===== config.mk =====
export PLATFORM = ihp-sg13g2
export DESIGN_NAME = tdc_frame_rx_flat
export DESIGN_NICKNAME = d
export VERILOG_FILES = /design/src/rtl/tdc_frame_rx_if.sv /design/src/rtl/tdc_frame_rx.sv /design/src/flat_wrapper.sv
export SDC_FILE = /design/constraint.sdc
export NUM_CORES = 1
export LEC_CHECK = 0
export ABC_AREA = 1
export BUFFER_PORTS_ARGS = -buffer_cell sg13g2_buf_1
export CAP_MARGIN = 25
export CORE_ASPECT_RATIO = 2
export CORE_MARGIN = 30
export CORE_UTILIZATION = 30
export CTS_CLUSTER_DIAMETER = 120
export DETAILED_ROUTE_END_ITERATION = 10
export PLACE_DENSITY = 0.54
export SLEW_MARGIN = 20
export SYNTH_ARGS = -nofsm -noshare
export SYNTH_HDL_FRONTEND = slang
export SYNTH_SLANG_ARGS = --single-unit

===== constraint.sdc =====
create_clock -name clk -period 2.2 [get_ports clk]
set_input_delay 0.11 -clock clk [delete_from_list [all_inputs] [get_ports clk]]
set_output_delay 0.11 -clock clk [all_outputs]
set_load 0.03 [all_outputs]

===== src/rtl/tdc_frame_rx_if.sv =====
// Serial line in, decoded byte/frame results out, for the TDC frame receiver.
// The master side drives the line; the slave side is the receiver itself.
interface tdc_frame_rx_if #(
    parameter int unsigned N_BYTES = 2
);
    localparam int unsigned FRAME_W = 8 * N_BYTES;

    logic               rx_in;
    logic [7:0]         byte_data;
    logic               byte_valid;
    logic [FRAME_W-1:0] frame_data;
    logic               frame_valid;
    logic               frame_err;
    logic               busy;

    modport master (
        output rx_in,
        input  byte_data, byte_valid, frame_data, frame_valid, frame_err, busy
    );

    modport slave (
        input  rx_in,
        output byte_data, byte_valid, frame_data, frame_valid, frame_err, busy
    );
endinterface


===== src/rtl/tdc_frame_rx.sv =====
// 8N1 UART receiver plus frame assembler for the TDC serial link: packs N_BYTES
// bytes (MS byte first) into one word, flags bad stop bits and stalled frames.
module tdc_frame_rx #(
    parameter int unsigned CLKS_PER_BIT = 87,
    parameter int unsigned N_BYTES      = 2,
    parameter int unsigned TIMEOUT_BITS = 20
) (
    input  logic          clk,
    input  logic          rst_n,
    tdc_frame_rx_if.slave rx_if
);
    localparam int unsigned BIT_W     = $clog2(CLKS_PER_BIT);
    localparam int unsigned HALF_BIT  = CLKS_PER_BIT / 2;
    localparam int unsigned TMO_LIMIT = TIMEOUT_BITS * CLKS_PER_BIT;
    localparam int unsigned TMO_W     = $clog2(TMO_LIMIT + 1);
    localparam int unsigned CNT_W     = $clog2(N_BYTES + 1);
    localparam int unsigned FRAME_W   = 8 * N_BYTES;

    typedef enum logic [2:0] {
        S_IDLE,
        S_START,
        S_DATA,
        S_STOP,
        S_BREAK
    } state_t;

    state_t             state;
    logic               rx_m, rx_s, rx_d;
    logic [BIT_W-1:0]   bit_cnt;
    logic [2:0]         bit_idx;
    logic [7:0]         shift;
    logic [FRAME_W-1:0] acc;
    logic [CNT_W-1:0]   count;
    logic [TMO_W-1:0]   tmo_cnt;

    logic [7:0]         byte_data;
    logic               byte_valid;
    logic [FRAME_W-1:0] frame_data;
    logic               frame_valid;
    logic               frame_err;

    logic               start_edge_c;
    logic               half_done_c;
    logic               bit_done_c;
    logic               last_byte_c;
    logic               tmo_hit_c;
    logic [FRAME_W-1:0] frame_next_c;

    // Two-flop synchroniser plus one delayed copy for start-edge detection; idle line is high.
    always_ff @(posedge clk or negedge rst_n) begin
        if (!rst_n) begin
            rx_m <= 1'b1;
            rx_s <= 1'b1;
            rx_d <= 1'b1;
        end else begin
            rx_m <= rx_if.rx_in;
            rx_s <= rx_m;
            rx_d <= rx_s;
        end
    end

    assign start_edge_c = rx_d & ~rx_s;
    assign half_done_c  = (bit_cnt == BIT_W'(HALF_BIT - 1));
    assign bit_done_c   = (bit_cnt == BIT_W'(CLKS_PER_BIT - 1));
    assign last_byte_c  = (count == CNT_W'(N_BYTES - 1));
    assign tmo_hit_c    = (tmo_cnt == TMO_W'(TMO_LIMIT - 1));
    // Accumulator shifted up one byte with the new byte in the LS position.
    assign frame_next_c = FRAME_W'({acc, shift});

    always_ff @(posedge clk or negedge rst_n) begin
        if (!rst_n) begin
            state       <= S_IDLE;
            bit_cnt     <= '0;
            bit_idx     <= '0;
            shift       <= '0;
            acc         <= '0;
            count       <= '0;
            tmo_cnt     <= '0;
            byte_data   <= '0;
            byte_valid  <= 1'b0;
            frame_data  <= '0;
            frame_valid <= 1'b0;
            frame_err   <= 1'b0;
        end else begin
            byte_valid  <= 1'b0;
            frame_valid <= 1'b0;
            frame_err   <= 1'b0;

            case (state)
                S_IDLE: begin
                    // Inter-byte stall detector; it wins over a start edge in the same cycle.
                    if (count != '0) begin
                        if (tmo_hit_c) begin
                            frame_err <= 1'b1;
                            count     <= '0;
                            acc       <= '0;
                            tmo_cnt   <= '0;
                        end else begin
                            tmo_cnt <= tmo_cnt + 1'b1;
                        end
                    end
                    if (start_edge_c) begin
                        state   <= S_START;
                        bit_cnt <= '0;
                    end
                end

                S_START: begin
                    if (half_done_c) begin
                        bit_cnt <= '0;
                        bit_idx <= '0;
                        state   <= rx_s ? S_IDLE : S_DATA;
                    end else begin
                        bit_cnt <= bit_cnt + 1'b1;
                    end
                end

                S_DATA: begin
                    if (bit_done_c) begin
                        bit_cnt <= '0;
                        shift   <= {rx_s, shift[7:1]};
                        bit_idx <= bit_idx + 1'b1;
                        if (bit_idx == 3'd7) begin
                            state <= S_STOP;
                        end
                    end else begin
                        bit_cnt <= bit_cnt + 1'b1;
                    end
                end

                S_STOP: begin
                    if (bit_done_c) begin
                        bit_cnt <= '0;
                        if (rx_s) begin
                            state      <= S_IDLE;
                            byte_data  <= shift;
                            byte_valid <= 1'b1;
                            tmo_cnt    <= '0;
                            if (last_byte_c) begin
                                frame_data  <= frame_next_c;
                                frame_valid <= 1'b1;
                                count       <= '0;
                                acc         <= '0;
                            end else begin
                                acc   <= frame_next_c;
                                count <= count + 1'b1;
                            end
                        end else begin
                            state     <= S_BREAK;
                            frame_err <= 1'b1;
                            count     <= '0;
                            acc       <= '0;
                        end
                    end else begin
                        bit_cnt <= bit_cnt + 1'b1;
                    end
                end

                // Held-low line after a framing error must go high before a new start is honoured.
                S_BREAK: begin
                    if (rx_s) begin
                        state <= S_IDLE;
                    end
                end

                default: state <= S_IDLE;
            endcase
        end
    end

    assign rx_if.byte_data   = byte_data;
    assign rx_if.byte_valid  = byte_valid;
    assign rx_if.frame_data  = frame_data;
    assign rx_if.frame_valid = frame_valid;
    assign rx_if.frame_err   = frame_err;
    assign rx_if.busy        = (state != S_IDLE) | (count != '0);

endmodule


===== src/flat_wrapper.sv =====
// flat-port wrapper written by rule: the top's interface ports become plain ports
module tdc_frame_rx_flat 
#(
    parameter int unsigned CLKS_PER_BIT = 87,
    parameter int unsigned N_BYTES      = 2,
    parameter int unsigned TIMEOUT_BITS = 20
)
  (clk, rst_n, rx_if_rx_in, rx_if_byte_data, rx_if_byte_valid, rx_if_frame_data, rx_if_frame_valid, rx_if_frame_err, rx_if_busy);
  tdc_frame_rx_if #(.N_BYTES(N_BYTES)) rx_if_i ();
  input  logic clk;
  input  logic rst_n;
  input wire logic [$bits(rx_if_i.rx_in)-1:0] rx_if_rx_in;
  output wire logic [$bits(rx_if_i.byte_data)-1:0] rx_if_byte_data;
  output wire logic [$bits(rx_if_i.byte_valid)-1:0] rx_if_byte_valid;
  output wire logic [$bits(rx_if_i.frame_data)-1:0] rx_if_frame_data;
  output wire logic [$bits(rx_if_i.frame_valid)-1:0] rx_if_frame_valid;
  output wire logic [$bits(rx_if_i.frame_err)-1:0] rx_if_frame_err;
  output wire logic [$bits(rx_if_i.busy)-1:0] rx_if_busy;
  assign rx_if_i.rx_in = rx_if_rx_in;
  assign rx_if_byte_data = rx_if_i.byte_data;
  assign rx_if_byte_valid = rx_if_i.byte_valid;
  assign rx_if_frame_data = rx_if_i.frame_data;
  assign rx_if_frame_valid = rx_if_i.frame_valid;
  assign rx_if_frame_err = rx_if_i.frame_err;
  assign rx_if_busy = rx_if_i.busy;
  tdc_frame_rx #(.CLKS_PER_BIT(CLKS_PER_BIT), .N_BYTES(N_BYTES), .TIMEOUT_BITS(TIMEOUT_BITS)) u_core (.clk(clk), .rst_n(rst_n), .rx_if(rx_if_i));
endmodule

===== ihp-sg13g2_excerpts/config.mk =====
# Excerpt of ihp-sg13g2/config.mk
# A value set with ?= is a default, which the design's own settings replace.
export DONT_USE_CELLS += \
sg13g2_lgcp_1 \
sg13g2_sighold \
sg13g2_slgcp_1 \
sg13g2_dfrbp_2
export IO_PLACER_V ?= Metal2
export IO_PLACER_H ?= Metal3
export MIN_ROUTING_LAYER    ?= Metal2
export MAX_ROUTING_LAYER    ?= Metal5

===== ihp-sg13g2_excerpts/tech.lef =====
# Excerpt of ihp-sg13g2/lef/sg13g2_tech.lef
LAYER Metal1
  TYPE ROUTING ;
  DIRECTION HORIZONTAL ;
  PITCH 0.42 ;
  WIDTH 0.16 ;
END Metal1
LAYER Metal2
  TYPE ROUTING ;
  DIRECTION VERTICAL ;
  PITCH 0.48 ;
  WIDTH 0.20 ;
END Metal2
LAYER Metal3
  TYPE ROUTING ;
  DIRECTION HORIZONTAL ;
  PITCH 0.42 ;
  WIDTH 0.20 ;
END Metal3
LAYER Metal4
  TYPE ROUTING ;
  DIRECTION VERTICAL ;
  PITCH 0.48 ;
  WIDTH 0.20 ;
END Metal4
LAYER Metal5
  TYPE ROUTING ;
  DIRECTION HORIZONTAL ;
  PITCH 0.42 ;
  WIDTH 0.20 ;
END Metal5
# Excerpt of ihp-sg13g2/lef/sg13g2_stdcell.lef
SITE CoreSite
  CLASS CORE ;
  SIZE 0.48 BY 3.78 ;
END CoreSite

===== ihp-sg13g2_excerpts/setRC.tcl =====
# Excerpt of ihp-sg13g2/setRC.tcl
# Resistance in kohm and capacitance in pF, per um of wire. Final timing uses extracted values instead.
set_layer_rc -layer Metal2 -resistance 2.53519E-03 -capacitance 1.69121E-04
set_layer_rc -layer Metal3 -resistance 1.54329E-03 -capacitance 1.82832E-04
set_layer_rc -layer Metal4 -resistance 6.31424E-04 -capacitance 1.66454E-04
set_layer_rc -layer Metal5 -resistance 6.84051E-04 -capacitance 8.57431E-05
set_wire_rc -signal -resistance 2.07259E-03 -capacitance 1.73072E-04
set_wire_rc -clock -resistance 2.48603E-03 -capacitance 1.44812E-04

===== ihp-sg13g2_excerpts/cells.lib =====
/* Parts of the Liberty data used for synthesis and timing (excerpt, values as in the source).
   Cells: for some kinds of gate, the type with the most instances after synthesis of the first run.
   Some cells of the worst setup path after synthesis of the first run are included. Some of that
   path's arcs have their delay table, in full. Of an arc's conditions, only those that set its
   delay on the path are kept. The other tables are samples, cut to their first index points.
   Everything else is left out. */
/* ihp-sg13g2/lib/sg13g2_stdcell_typ_1p20V_25C.lib */
library (sg13g2_stdcell_typ_1p20V_25C) {
  delay_model : table_lookup;
  capacitive_load_unit (1,pf);
  leakage_power_unit : "1pW";
  time_unit : "1ns";
  voltage_unit : "1V";
  input_threshold_pct_fall : 50;
  input_threshold_pct_rise : 50;
  nom_temperature : 25;
  nom_voltage : 1.2;
  output_threshold_pct_fall : 50;
  output_threshold_pct_rise : 50;
  slew_lower_threshold_pct_fall : 20;
  slew_lower_threshold_pct_rise : 20;
  slew_upper_threshold_pct_fall : 80;
  slew_upper_threshold_pct_rise : 80;
  operating_conditions (sg13g2_stdcell_typ_1p20V_25C) {
    process : 1;
    temperature : 25;
    voltage : 1.2;
  }
  power_lut_template (POWER_7x7ds1) {
    variable_1 : input_transition_time;
    variable_2 : total_output_net_capacitance;
  }
  lu_table_template (TIMING_DELAY_7x7ds1) {
    variable_1 : input_net_transition;
    variable_2 : total_output_net_capacitance;
  }
  power_lut_template (passive_POWER_7x1ds1) {
    variable_1 : input_transition_time;
  }
  cell (sg13g2_a21oi_2) {
    area : 14.5152;
    pin (Y) {
      direction : "output";
      function : "!((A1*A2)+B1)";
      max_capacitance : 0.6;
      timing () {
        related_pin : "B1";
        timing_sense : negative_unate;
        timing_type : combinational;
        when : "(A1 * !A2)";
        cell_rise (TIMING_DELAY_7x7ds1) {
          index_1 ("0.0186, 0.0966, 0.174, 0.3294, 0.6408, 1.263, 2.5074");
          index_2 ("0.001, 0.0468, 0.078, 0.1296, 0.216, 0.36, 0.6");
          values ( \
            "0.0401992, 0.177198, 0.267732, 0.416975, 0.666553, 1.08196, 1.77466", \
            "0.0660543, 0.212434, 0.303201, 0.452871, 0.702881, 1.11871, 1.81278", \
            "0.0811689, 0.246335, 0.338157, 0.487712, 0.737717, 1.15453, 1.84717", \
            "0.101726, 0.305888, 0.406276, 0.560024, 0.810386, 1.22611, 1.91903", \
            "0.129708, 0.396979, 0.519972, 0.694218, 0.957056, 1.37613, 2.06865", \
            "0.166471, 0.522301, 0.680492, 0.899651, 1.20706, 1.66057, 2.36242", \
            "0.214104, 0.6855, 0.900527, 1.18816, 1.58371, 2.13, 2.91472" \
          );
        }
      }
    }
    pin (A1) {
      direction : "input";
      capacitance : 0.00581304;
    }
    pin (A2) {
      direction : "input";
      capacitance : 0.00608028;
    }
    pin (B1) {
      direction : "input";
      capacitance : 0.00564011;
    }
  }
  cell (sg13g2_dfrbpq_1) {
    area : 48.9888;
    cell_leakage_power : 510.516;
    pin (Q) {
      direction : "output";
      function : "IQ";
      max_capacitance : 0.3;
    }
    pin (CLK) {
      direction : "input";
      capacitance : 0.00276968;
      internal_power () {
        rise_power (passive_POWER_7x1ds1) {
          index_1 ("0.0186, 0.0966");
          values ( \
            "0.0110468, 0.0106605" \
          );
        }
      }
    }
    pin (D) {
      direction : "input";
      capacitance : 0.00141962;
    }
    pin (RESET_B) {
      direction : "input";
      capacitance : 0.00508666;
    }
    ff (IQ,IQN) {
      clear : "RESET_B'";
      clocked_on : "CLK";
      next_state : "D";
    }
  }
  cell (sg13g2_inv_1) {
    area : 5.4432;
    cell_leakage_power : 63.0032;
    pin (Y) {
      direction : "output";
      function : "!(A)";
      max_capacitance : 0.3;
    }
    pin (A) {
      direction : "input";
      capacitance : 0.00286745;
    }
  }
  cell (sg13g2_nand2_1) {
    area : 7.2576;
    cell_leakage_power : 81.2456;
    pin (Y) {
      direction : "output";
      function : "!(A*B)";
      max_capacitance : 0.3;
      internal_power () {
        related_pin : "B";
        rise_power (POWER_7x7ds1) {
          index_1 ("0.0186, 0.0966");
          index_2 ("0.001, 0.0234, 0.039");
          values ( \
            "0.00191815, 0.00206323, 0.00203896", \
            "0.00176814, 0.00192937, 0.00193448" \
          );
        }
      }
    }
    pin (A) {
      direction : "input";
      capacitance : 0.00288593;
    }
    pin (B) {
      direction : "input";
      capacitance : 0.00297812;
    }
  }
  cell (sg13g2_nand3_1) {
    area : 9.072;
    pin (Y) {
      direction : "output";
      function : "!(A*B*C)";
      max_capacitance : 0.3;
      timing () {
        related_pin : "A";
        timing_sense : negative_unate;
        timing_type : combinational;
        cell_fall (TIMING_DELAY_7x7ds1) {
          index_1 ("0.0186, 0.0966, 0.174, 0.3294, 0.6408, 1.263, 2.5074");
          index_2 ("0.001, 0.0234, 0.039, 0.0648, 0.108, 0.18, 0.3");
          values ( \
            "0.0439296, 0.180243, 0.273306, 0.426913, 0.684112, 1.11264, 1.82685", \
            "0.0694206, 0.217081, 0.310674, 0.464647, 0.722055, 1.15111, 1.86538", \
            "0.0856332, 0.252329, 0.347774, 0.502035, 0.759518, 1.18809, 1.90242", \
            "0.108146, 0.311207, 0.416124, 0.575859, 0.834069, 1.2623, 1.97746", \
            "0.140848, 0.401689, 0.527262, 0.708536, 0.98259, 1.41476, 2.12781", \
            "0.187646, 0.531913, 0.692326, 0.915855, 1.23504, 1.70455, 2.43509", \
            "0.254861, 0.712685, 0.926169, 1.21319, 1.61689, 2.17871, 2.99382" \
          );
        }
      }
    }
    pin (A) {
      direction : "input";
      capacitance : 0.00287977;
    }
    pin (B) {
      direction : "input";
      capacitance : 0.00300949;
    }
    pin (C) {
      direction : "input";
      capacitance : 0.00297917;
    }
  }
  cell (sg13g2_nor2_1) {
    area : 7.2576;
    cell_leakage_power : 82.9235;
    pin (Y) {
      direction : "output";
      function : "!(A+B)";
      max_capacitance : 0.3;
    }
    pin (A) {
      direction : "input";
      capacitance : 0.00304068;
    }
    pin (B) {
      direction : "input";
      capacitance : 0.00291906;
    }
  }
  cell (sg13g2_nor3_2) {
    area : 16.3296;
    pin (Y) {
      direction : "output";
      function : "!(A+B+C)";
      max_capacitance : 0.6;
      timing () {
        related_pin : "C";
        timing_sense : negative_unate;
        timing_type : combinational;
        cell_rise (TIMING_DELAY_7x7ds1) {
          index_1 ("0.0186, 0.0966, 0.174, 0.3294, 0.6408, 1.263, 2.5074");
          index_2 ("0.001, 0.0468, 0.078, 0.1296, 0.216, 0.36, 0.6");
          values ( \
            "0.0462979, 0.253526, 0.390759, 0.617562, 0.997037, 1.62928, 2.68308", \
            "0.0695274, 0.282839, 0.420789, 0.648393, 1.02916, 1.66096, 2.71514", \
            "0.0837911, 0.313448, 0.451341, 0.678827, 1.05892, 1.69223, 2.74592", \
            "0.103388, 0.372808, 0.514885, 0.74282, 1.1224, 1.75539, 2.80949", \
            "0.131708, 0.469908, 0.631673, 0.872589, 1.25616, 1.88833, 2.94145", \
            "0.171893, 0.606864, 0.806901, 1.08925, 1.50625, 2.1514, 3.20189", \
            "0.229713, 0.794729, 1.05377, 1.40776, 1.91268, 2.63493, 3.73142" \
          );
        }
      }
    }
    pin (A) {
      direction : "input";
      capacitance : 0.00575969;
    }
    pin (B) {
      direction : "input";
      capacitance : 0.0057518;
    }
    pin (C) {
      direction : "input";
      capacitance : 0.00557185;
    }
  }
  cell (sg13g2_o21ai_1) {
    area : 9.072;
    cell_leakage_power : 126.64;
    pin (Y) {
      direction : "output";
      function : "!((A1+A2)*B1)";
      max_capacitance : 0.3;
    }
    pin (A1) {
      direction : "input";
      capacitance : 0.00337155;
    }
    pin (A2) {
      direction : "input";
      capacitance : 0.0033406;
    }
    pin (B1) {
      direction : "input";
      capacitance : 0.00320963;
    }
  }
}

# Use of the excerpt's cells after synthesis of the first run
# synth_cell_usage
lib_cell	count	area_um2
dfrbpq_1	72	3527.2
inv_1	49	266.7
nand2_1	40	290.3
nor2_1	38	275.8
o21ai_1	26	235.9
a21oi_2	14	203.2
nand3_1	6	54.4
nor3_2	1	16.3
other types (18)	104	1137.6
all cells	350	6007.5

# Cell delays on the worst setup path before layout of the first run
# No wires, ideal clock.
# synth_launch
path_kind	reg-to-reg
launch_clk_at_ns	0.0000
# synth_arcs
lib_cell	pins	edges	input_slew_ns	fanout	load_cap_pF	arc_delay_ns
dfrbpq_1	CLK->Q	rise->fall	0.0000	4	0.0199	0.1915
inv_4	A->Y	fall->rise	0.0686	1	0.0057	0.0302
nand2_2	A->Y	rise->fall	0.0228	2	0.0087	0.0459
nor2_2	A->Y	fall->rise	0.0429	3	0.0088	0.0708
nand3_1	A->Y	rise->fall	0.0568	1	0.0036	0.0725
buf_4	A->X	fall->fall	0.0604	5	0.0250	0.0993
nor3_2	C->Y	fall->rise	0.0351	6	0.0351	0.2065
buf_8	A->X	rise->rise	0.2516	10	0.0575	0.1598
nor2_2	B->Y	rise->fall	0.0509	1	0.0055	0.0349
a21oi_2	B1->Y	fall->rise	0.0441	1	0.0014	0.0499
# synth_capture
arrival_ns	0.9614
required_time_ns	2.0790
setup_slack_ns	1.1176

==> results.md, run 1 <==
* Clk slew on worst S/H paths at 30 ps
* Num CTS Buffers at 17
* Final Setup Violations at 0
* Final worst path period need at about 1600 ps
* CTS tree: built
* Mapped Cells at between 300 and 400
* Die area at approximately 0.042 sq mm
* Drt first pass iters at 4
* Slew @ Worst Pin at 300 ps
* Synth unique cells at 26
* Area growth from synthesis to layout at 17.6%
* CTS Root Cell: buf_8
* HPWL Detailed at just over 8 mm
* Worst EP arrival at ~1800 ps
* Core Rows at 52
* Share of layout cells above drive strength 1 at between 15 and 20%
* Io pins at 31
* Final Non-Filler Cells at around 420
* Post-synthesis register bit count at between 70 and 80
* Post-CTS Setup Repair Bufs at 0
* Core area at 0.0195 sq mm
* Vias in the first global route at 2,523
* Routed length per placed instance at about 25 microns
* Vias at approximately 2,500
* Placed cell areas at approximately 0.0063 sq mm
* Die X at roughly 160 microns
* Critical path capture point type: flip-flop
* Initial antenna violation count at 0
* Final non-filler cell area at 0.00706 sq mm
* Outcome: finished, violations left
* Crit-path max FO at 8
* Number of gates resized after CTS at 0
* Max-fanout violation count at 1
* Gr ovfl total at 0
* Hold Violations, Final at 0
* Worst flop-to-flop path startpoint: u_core.bit_cnt[0]
* Syn. warnings at 1
* Post-layout util at 36.2%
* Final WL at roughly 11 mm
* Crit path from: u_core.bit_cnt[0]
* Syn nets at approximately 350
* Seq/Total Area, Yosys at 58.7%
* RSZ-0062 raised after global routing: false
* CP required at roughly 2400 ps
* Predominant post-synthesis flop cell: dfrbpq_1
* PD cells at approximately 530 mW/mm^2
* All-Layer GR Usage at 3.63%
* Min-Delay Path Class: in2async
* Tapcell Cnt at 0
* Mapped Area at around 0.006 sq mm
* DRT antenna net count at 0
* Top-count cell post-synth: dfrbpq_1
* Number of diodes at 0
* Pin count of the biggest net entering global routing at 17
* DP Cell Count at 396
* DR vias/cell at 5.92
* Top-area cell type share of the netlist area at 58.7%
* Pleak at around 0.82 uW
* Final setup TNS at 0 ps
* Clock Skew at 3.29 ps
* Peak supply drop at ~12 mV
* Syn Area/Cell at between 15 and 20 sq um
* Pins Over Slew Limit at 0
* Clk Latency, worst-skew pair at between 200 and 300 ps
* F_max at 629 MHz
* Hold Slack at between 100 and 150 ps
* Rel. slew slack at approximately nine tenths
* Worst-case reg-to-reg path depth at 9
* CTS H-tree lvls at 4
* Clk sinks at 72
* Failing checks: fanout limit
* Commonest cells in the synthesized netlist: dfrbpq_1, inv_1, nand2_1, nor2_1, o21ai_1
* Final Cycle Share at 72.3%
* Top cells by area, synth: dfrbpq_1, nand2_1, nor2_1
* Reg2Reg Setup Slack at ~610 ps
* Die height at between 200 and 300 microns
* Drt drc at 0
* Starting Density at 30.8%
* GPL Wtd Cong at around 0.5
* Port Buffers at 30
* First-pass GRT wire length at ~17 mm
* Clock Path Buffers at 2
* WS Path Type: reg2reg
* Yosys top cell by area: dfrbpq_1
* Initial detailed-routing violation count at just over 90
* Max-Cap Viols at 0
* Critical Path Start Type: flip-flop
* Layout Nets at 419
-- final timing paths --
path,to
setup / recovery,u_core.rx_if.frame_data[3]
hold / removal,u_core.tmo_cnt[9]
setup reg to reg,u_core.rx_if.frame_data[3]
hold reg to reg,u_core.rx_s
max in group asynchronous,u_core.rx_if.byte_data[7]
min in group clk,u_core.rx_s
-- cell families (layout without fill, tap and decap cells) --
group           after synthesis  after routing  share of synthesized area (%)
mux                           1              1                          0.302
simple gates                152            152                           22.3
xor+xnor                      1              1                          0.242
compound gates               65             65                           11.1
buf+inv                      59            131                           7.28
flops                        72             72                           58.7
-- routing by layer --
layer	vias up	share of wire [%]	GRT usage, %	routed length, microns
Metal1	1328	-	-	-
Metal2	1126	59	10.2	6200
Metal3	44	37	4.73	3880
Metal4	0	4.1	0.181	432
Metal5	-	0	0	0
-- cell usage in the layout, fill, tap and decap left out, types with 14 or more instances in the layout --
cell and n:
nand2_1 40, dfrbpq_1 72, o21ai_1 26, buf_16 16, buf_1 51, nor2_2 19, nor2_1 38, inv_1 57
a21oi_2 14, a21oi_1 24, nor3_1 16
-- power by group --
group	switching, uW	total (uW)	internal, uW
sequential	33.1	1870	1840
combinational	211	313	102
clock	446	1540	1100
total	690	3730	3040
-- critical path, stage by stage (launching register included) --
cell and delay [ps]:
dfrbpq_1 220, inv_4 30, nand2_2 50, nor2_2 90, nand3_1 260, nor3_2 310
buf_2 230, buf_2 180, nor2_2 60, a21oi_2 50
-- layout make-up --
| cell class | instances | area, sq um |
|---|---|---|
| repair buffers | 54 | 405 |
| clock inverters | 8 | 43.5 |
| multi-input cells | 219 | 2040 |
| inverters | 52 | 296 |
| fillers | 1244 | 12500 |
| clock buffers | 17 | 749 |
| flip-flops and latches | 72 | 3530 |
-- stage by stage --
stage / setup WS, ps / power (uW)
final: 610 / 3730
after global routing: 441 / 3860
after CTS: 604 / 3760
after detailed placement: 603 / 2200
after global placement: 666 / 2190
after floorplan: 1120 / 2100
-- timing repair --
action	in CTS	in global routing
setup endpoints to repair	0	0
hold endpoints to repair	1	0
hold buffers	1	0
-- state kept, by name (all words and copies together) (netlist names), 2 cells and up --
register / flops
u_core.tmo_cnt: 11
u_core.bit_idx: 3
u_core.acc: 8
u_core.shift: 8
u_core.rx_if.frame_data: 16
u_core.rx_if.byte_data: 8
u_core.bit_cnt: 7
u_core.state: 3
u_core.count: 2
No activity file was read; power rests on OpenSTA's default activity.
==> run 2: changes to the inputs <==
- PLACE_DENSITY: 0.54 -> 0.55
- clock period: 2.2 -> 1.35 ns (I/O delays scaled with it)
==> run 2 against run 1 <==
The flow still finishes with violations (fanout limit). Clock-buffer cell count unchanged. Via count about the same. Combinational power up 68%. Worst setup slack worse by 480 ps. Clock skew up 1.9 ps. Global-route usage about the same. First-iteration DRC count up 6.5%. Final cell count up 3.6%. Routed wire length down 1.1%. Critical path depth up 1. Critical path type unchanged.
==> results.md, run 2 (synthesis results as in run 1) <==
* Outcome: finished, violations left
* Failing checks: fanout limit
* Pwr Total at ~6100 uW
* CTS tree: built
* Slowest stage cell on the critical path: dfrbpq_1
* Min-Delay Path Class: reg2reg
* RSZ-0062 raised after global routing: false
* Clk sinks at a little over 70
* Routed length per placed instance at approximately 24 microns
* Final Setup Violations at 0
* DRT antenna net count at 0
* Die X at 160 microns
* Drt drc at 0
* Reg with most FFs: u_core.rx_if.frame_data
* Clk slew on worst S/H paths at roughly 30 ps
* Clk Latency, worst-skew pair at a little under 300 ps
* Largest delay share family, worst path: simple AND/OR/NAND/NOR gates
* Core area at about 0.020 sq mm
* DR vias/cell at around 5.7
* Rel. slew slack at around 90%
* Final WL at between 10 and 15 mm
* Critical Path, Cell by Cell: inv_4 -> nand2_2 -> nor2_2 -> nand3_1 -> buf_1 -> nor3_2 -> buf_8 -> buf_1 -> nor2_2 -> a21oi_2
* Area growth from synthesis to layout at 20.4%
* Max reg flops at 16
* Final setup TNS at 0 ps
* Max-fanout violation count at 1
* Number of diodes at 0
* Commonest non-fill, non-tap cell in the layout: dfrbpq_1
* Initial antenna violation count at 0
* Hold Violations, Final at 0
* Port Buffers at 30
* Gr ovfl total at 0
* Die height at 260 microns
* F_max at about 820 MHz
* Critical path capture point type: flip-flop
* Clock Path Buffers at 2
* CP required at about 1500 ps
* Pleak at around 0.80 uW
* Tapcell Cnt at 0
* First-pass GRT wire length at 16.7 mm
* Die area at between 0.04 and 0.05 sq mm
* CTS H-tree lvls at 4
* Vias in the first global route at 2,551
* Pins Over Slew Limit at 0
* WS Path Type: reg2reg
* Initial detailed-routing violation count at between 90 and 100
* Largest registers: u_core.rx_if.frame_data: 16 flops, u_core.tmo_cnt: 11 flops
* CTS Root Cell: buf_8
* Io pins at 31
* GPL Wtd Cong at about 0.49
* Vias at roughly 2,500
* Share of layout cells above drive strength 1 at between 15 and 20%
* Max-Cap Viols at 0
* Num CTS Buffers at 17
* Core Rows at 52
* Worst EP arrival at 1380 ps
* Peak supply drop at about 9.5 mV
* All-Layer GR Usage at approximately 3.6%
* Layout Nets at 434
* Drt first pass iters at 4
* Crit-path max FO at 7
* Critical path buffers and inverters at 4
* Starting Density at 30.8%
* CP max stage delay at 210 ps
* HPWL Detailed at 8.20 mm
* Final worst path period need at ~1200 ps
* Final Cycle Share at 90.2%
* Fillers at between 1,000 and 1,500
* Pin count of the biggest net entering global routing at 17
* Slew @ Worst Pin at approximately 220 ps
* Clock Skew at a little over 5 ps
* Critical Path Start Type: flip-flop
* Commonest cells after routing, fill and taps aside: dfrbpq_1, buf_1, inv_1
* PD cells at between 800 and 900 mW/mm^2
[run 2: area by class of cell]
type / count / area (sq um) / area share (%)
Clock buffer: 17 / 749 / 10.4
Clock inverter: 8 / 43.5 / 0.602
Inverter: 52 / 296 / 4.09
Multi-Input combinational cell: 219 / 2050 / 28.3
Sequential cell: 72 / 3530 / 48.7
Timing Repair Buffer: 69 / 572 / 7.90
[run 2: worst register-to-register path: cells and delay by family, from the launching register on]
family                 cells  stage delay [ps]
and+or+nand+nor            5              420
buffers and inverters      4              390
DFF                        1              210
AOI/OAI and AO/OA          1               60
[run 2: per-layer routing]
layer	vias to the layer above	wire [microns]	GRT usage, %
Metal5	-	0	0
Metal4	0	317	0
Metal3	47	3820	4.95
Metal2	1088	6260	10.1
Metal1	1365	-	-
[run 2: what timing repair did]
item	4_1_cts	5_1_grt
hold buffers	1	0
setup buffers	1	5
endpoints found under the setup margin	1	18
pin swaps	1	3
resized for setup	0	1
endpoints found under the hold margin	1	0
[run 2: final timing paths]
path                            cells past startpoint                          to               from  slack (ps)
worst max-delay path                               10  u_core.rx_if.frame_data[7]  u_core.bit_cnt[0]         130
worst min-delay path                                0                 u_core.rx_s        u_core.rx_m         190
worst max register to register                     10  u_core.rx_if.frame_data[7]  u_core.bit_cnt[0]         130
worst min register to register                      0                 u_core.rx_s        u_core.rx_m         190
max in group asynchronous                           3  u_core.rx_if.frame_data[6]              rst_n         760
min in group asynchronous                           2           u_core.bit_idx[0]              rst_n         230
[run 2: through the flow]
step           cell area [sq um]  util, %  setup slack, ps  hold slack [ps]  cells
3_5_place_dp                6340     32.5             21.4              183    405
3_3_place_gp                6340     32.5             63.1              184    405
4_1_cts                     7180     36.7             38.5              196    432
6_report                    7240     37.0              132              193    437
2_1_floorplan               6010        -              268              118    350
5_1_grt                     7240     37.0             2.19              198    437
[run 2: power by group]
part           switching (uW)  internal [uW]
Clock                     718           1790
Combinational             339            188
Sequential               54.9           3000
==> run 3: changes to the inputs <==
- CORE_UTILIZATION: 30 -> 33
- PLACE_DENSITY: 0.55 -> 0.59
==> run 3 against run 2 <==
The flow still finishes with violations (fanout limit). Non-clock buffer count is 1 lower. Die area is 6.4% lower. Clock skew is 2.8 ps higher. First-iteration DRC count is 9.2% higher. Sequential power hardly changed. Critical path depth stayed put. Worst setup slack better by 4.8 ps. Clock power hardly changed.
==> results.md, run 3 (synthesis results as in run 1) <==
* RSZ-0062 raised after global routing: false
* Final setup TNS at 0 ps
* Pleak at about 0.71 uW
* Final Cycle Share at 89.9%
* Commonest non-fill, non-tap cell in the layout: dfrbpq_1
* Layout Nets at between 400 and 500
* Clk Latency, worst-skew pair at approximately 290 ps
* Psw at between 1000 and 1500 uW
* Worst EP arrival at about 1400 ps
* Min-Delay Path Class: in2async
* Area growth from synthesis to layout at 20.0%
* Worst path most repeated cell: inv_1
* Switch share at between 15 and 20%
* Tapcell Cnt at 0
* Largest delay share family, worst path: simple AND/OR/NAND/NOR gates
* Routed length per placed instance at between 20 and 25 microns
* All-Layer GR Usage at roughly 3.9%
* Clk sinks at 72
* Core area at 0.0180 sq mm
* Vias at around 2,500
* Io pins at 31
* PD cells at ~840 mW/mm^2
* Clock Skew at roughly 7.9 ps
* Pin count of the biggest net entering global routing at 17
* Critical Path Start Type: flip-flop
* Largest registers: u_core.rx_if.frame_data: 16 flops, u_core.tmo_cnt: 11 flops
* Critical path buffers and inverters at 3
* Share of layout cells above drive strength 1 at between 10% and 20%
* GPL Wtd Cong at roughly 0.47
* Drt first pass iters at 4
* Reg with most FFs: u_core.rx_if.frame_data
* WS Path Type: reg2reg
* Critical Path, Cell by Cell: nor2_1 -> nand2_1 -> inv_1 -> nand2b_2 -> inv_1 -> nand2b_1 -> nand2_2 -> buf_1 -> nand3b_1 -> o21ai_1
* Number of diodes at 0
* Die height at approximately 250 microns
* Pins Over Slew Limit at 0
* Commonest cells after routing, fill and taps aside: dfrbpq_1, buf_1, inv_1
* Clock Path Buffers at 2
* Final Setup Violations at 0
* Core Rows at 50
* Port Buffers at 30
* DRT antenna net count at 0
* HPWL Detailed at around 8 mm
* Gr ovfl total at 0
* Clk pwr share at 41.3%
* Final worst path period need at roughly 1200 ps
* Comb pwr share at under 10%
* Max-fanout violation count at 1
* Critical path capture point type: flip-flop
* Starting Density at between 30 and 40%
* Sequential share of power at between 50% and 60%
* Drt drc at 0
* Die X at approximately 160 microns
* Num CTS Buffers at 17
* F_max at slightly above 800 MHz
* Max reg flops at 16
* Crit-path max FO at 6
* Max-Cap Viols at 0
* Slew @ Worst Pin at between 200 and 250 ps
* First-pass GRT wire length at between 15 and 20 mm
* Rel. slew slack at between 90% and 100%
* Final Non-Filler Cells at 436
* DR vias/cell at 5.73
* CTS Root Cell: buf_8
* CP max stage delay at ~230 ps
* Hold Violations, Final at 0
* CTS tree: built
* Initial detailed-routing violation count at approximately 110
* Die area at 0.0390 sq mm
* DP Cell Count at roughly 400
* Vias in the first global route at between 2,000 and 3,000
* CP required at roughly 1500 ps
* Outcome: finished, violations left
* CTS H-tree lvls at 4
* Clk slew on worst S/H paths at around 30 ps
* Slowest stage cell on the critical path: dfrbpq_1
* Internal at ~5000 uW
* Initial antenna violation count at 0
* Final WL at 10.2 mm
* Peak supply drop at a little under 8 mV
* Failing checks: fanout limit
-- run 3: cell count changes in the layout (fill, tap and decap cells not counted) --
cell and change:
buf_1 -2, buf_2 +2, buf_4 +1, buf_8 -2
-- run 3: power groups by stage --
| stage | Sequential, uW | Clock [uW] | Combinational, uW |
|---|---|---|---|
| 3_3_place_gp | 3070 | 0 | 505 |
| 6_report | 3050 | 2500 | 514 |
| 3_5_place_dp | 3080 | 0 | 515 |
| 5_1_grt | 3060 | 2640 | 590 |
| 4_1_cts | 3050 | 2550 | 521 |
| 2_1_floorplan | 3070 | 0 | 361 |
-- run 3: what timing repair did --
item                                   CTS  global route
setup buffers                            0             6
endpoints found under the hold margin    1             0
hold buffers                             1             0
resized for setup                        0             2
setup endpoints to repair                0            16
-- run 3: final timing paths --
kind	end	slack, ps	startpoint	depth (start not counted)
max in group asynchronous	u_core.rx_if.frame_data[5]	810	rst_n	3
worst min-delay path	u_core.rx_m	140	rst_n	1
worst max register to register	u_core.acc[1]	140	u_core.state[2]	10
min in group clk	u_core.rx_s	190	u_core.rx_m	0
worst min register to register	u_core.rx_s	190	u_core.rx_m	0
worst max-delay path	u_core.acc[1]	140	u_core.state[2]	10
-- run 3: cell type report --
cell class,instances,area [sq um]
fillers,1108,10800
flip-flops and latches,72,3530
repair buffers,68,543
inverters,52,296
clock buffers,17,749
clock inverters,8,43.5
multi-input cells,219,2050
-- run 3: routing by layer --
layer / global-route usage (%) / wire length [microns] / vias to the layer above
Metal1: - / - / 1352
Metal2: 11.2 / 6270 / 1111
Metal3: 4.98 / 3760 / 36
Metal4: 0 / 130 / 0
Metal5: 0 / 0 / -
-- run 3: stage by stage --
step,hold WS (ps),area (sq um),setup slack (ps),utilization (%),power (uW)
floorplan,118,6010,268,-,3430
global placement,183,6340,57.3,35.3,3580
detailed placement,183,6340,38.7,35.3,3590
CTS,170,7150,26.0,39.8,6120
global route,183,7210,7.16,40.1,6280
finish,136,7210,137,40.1,6070
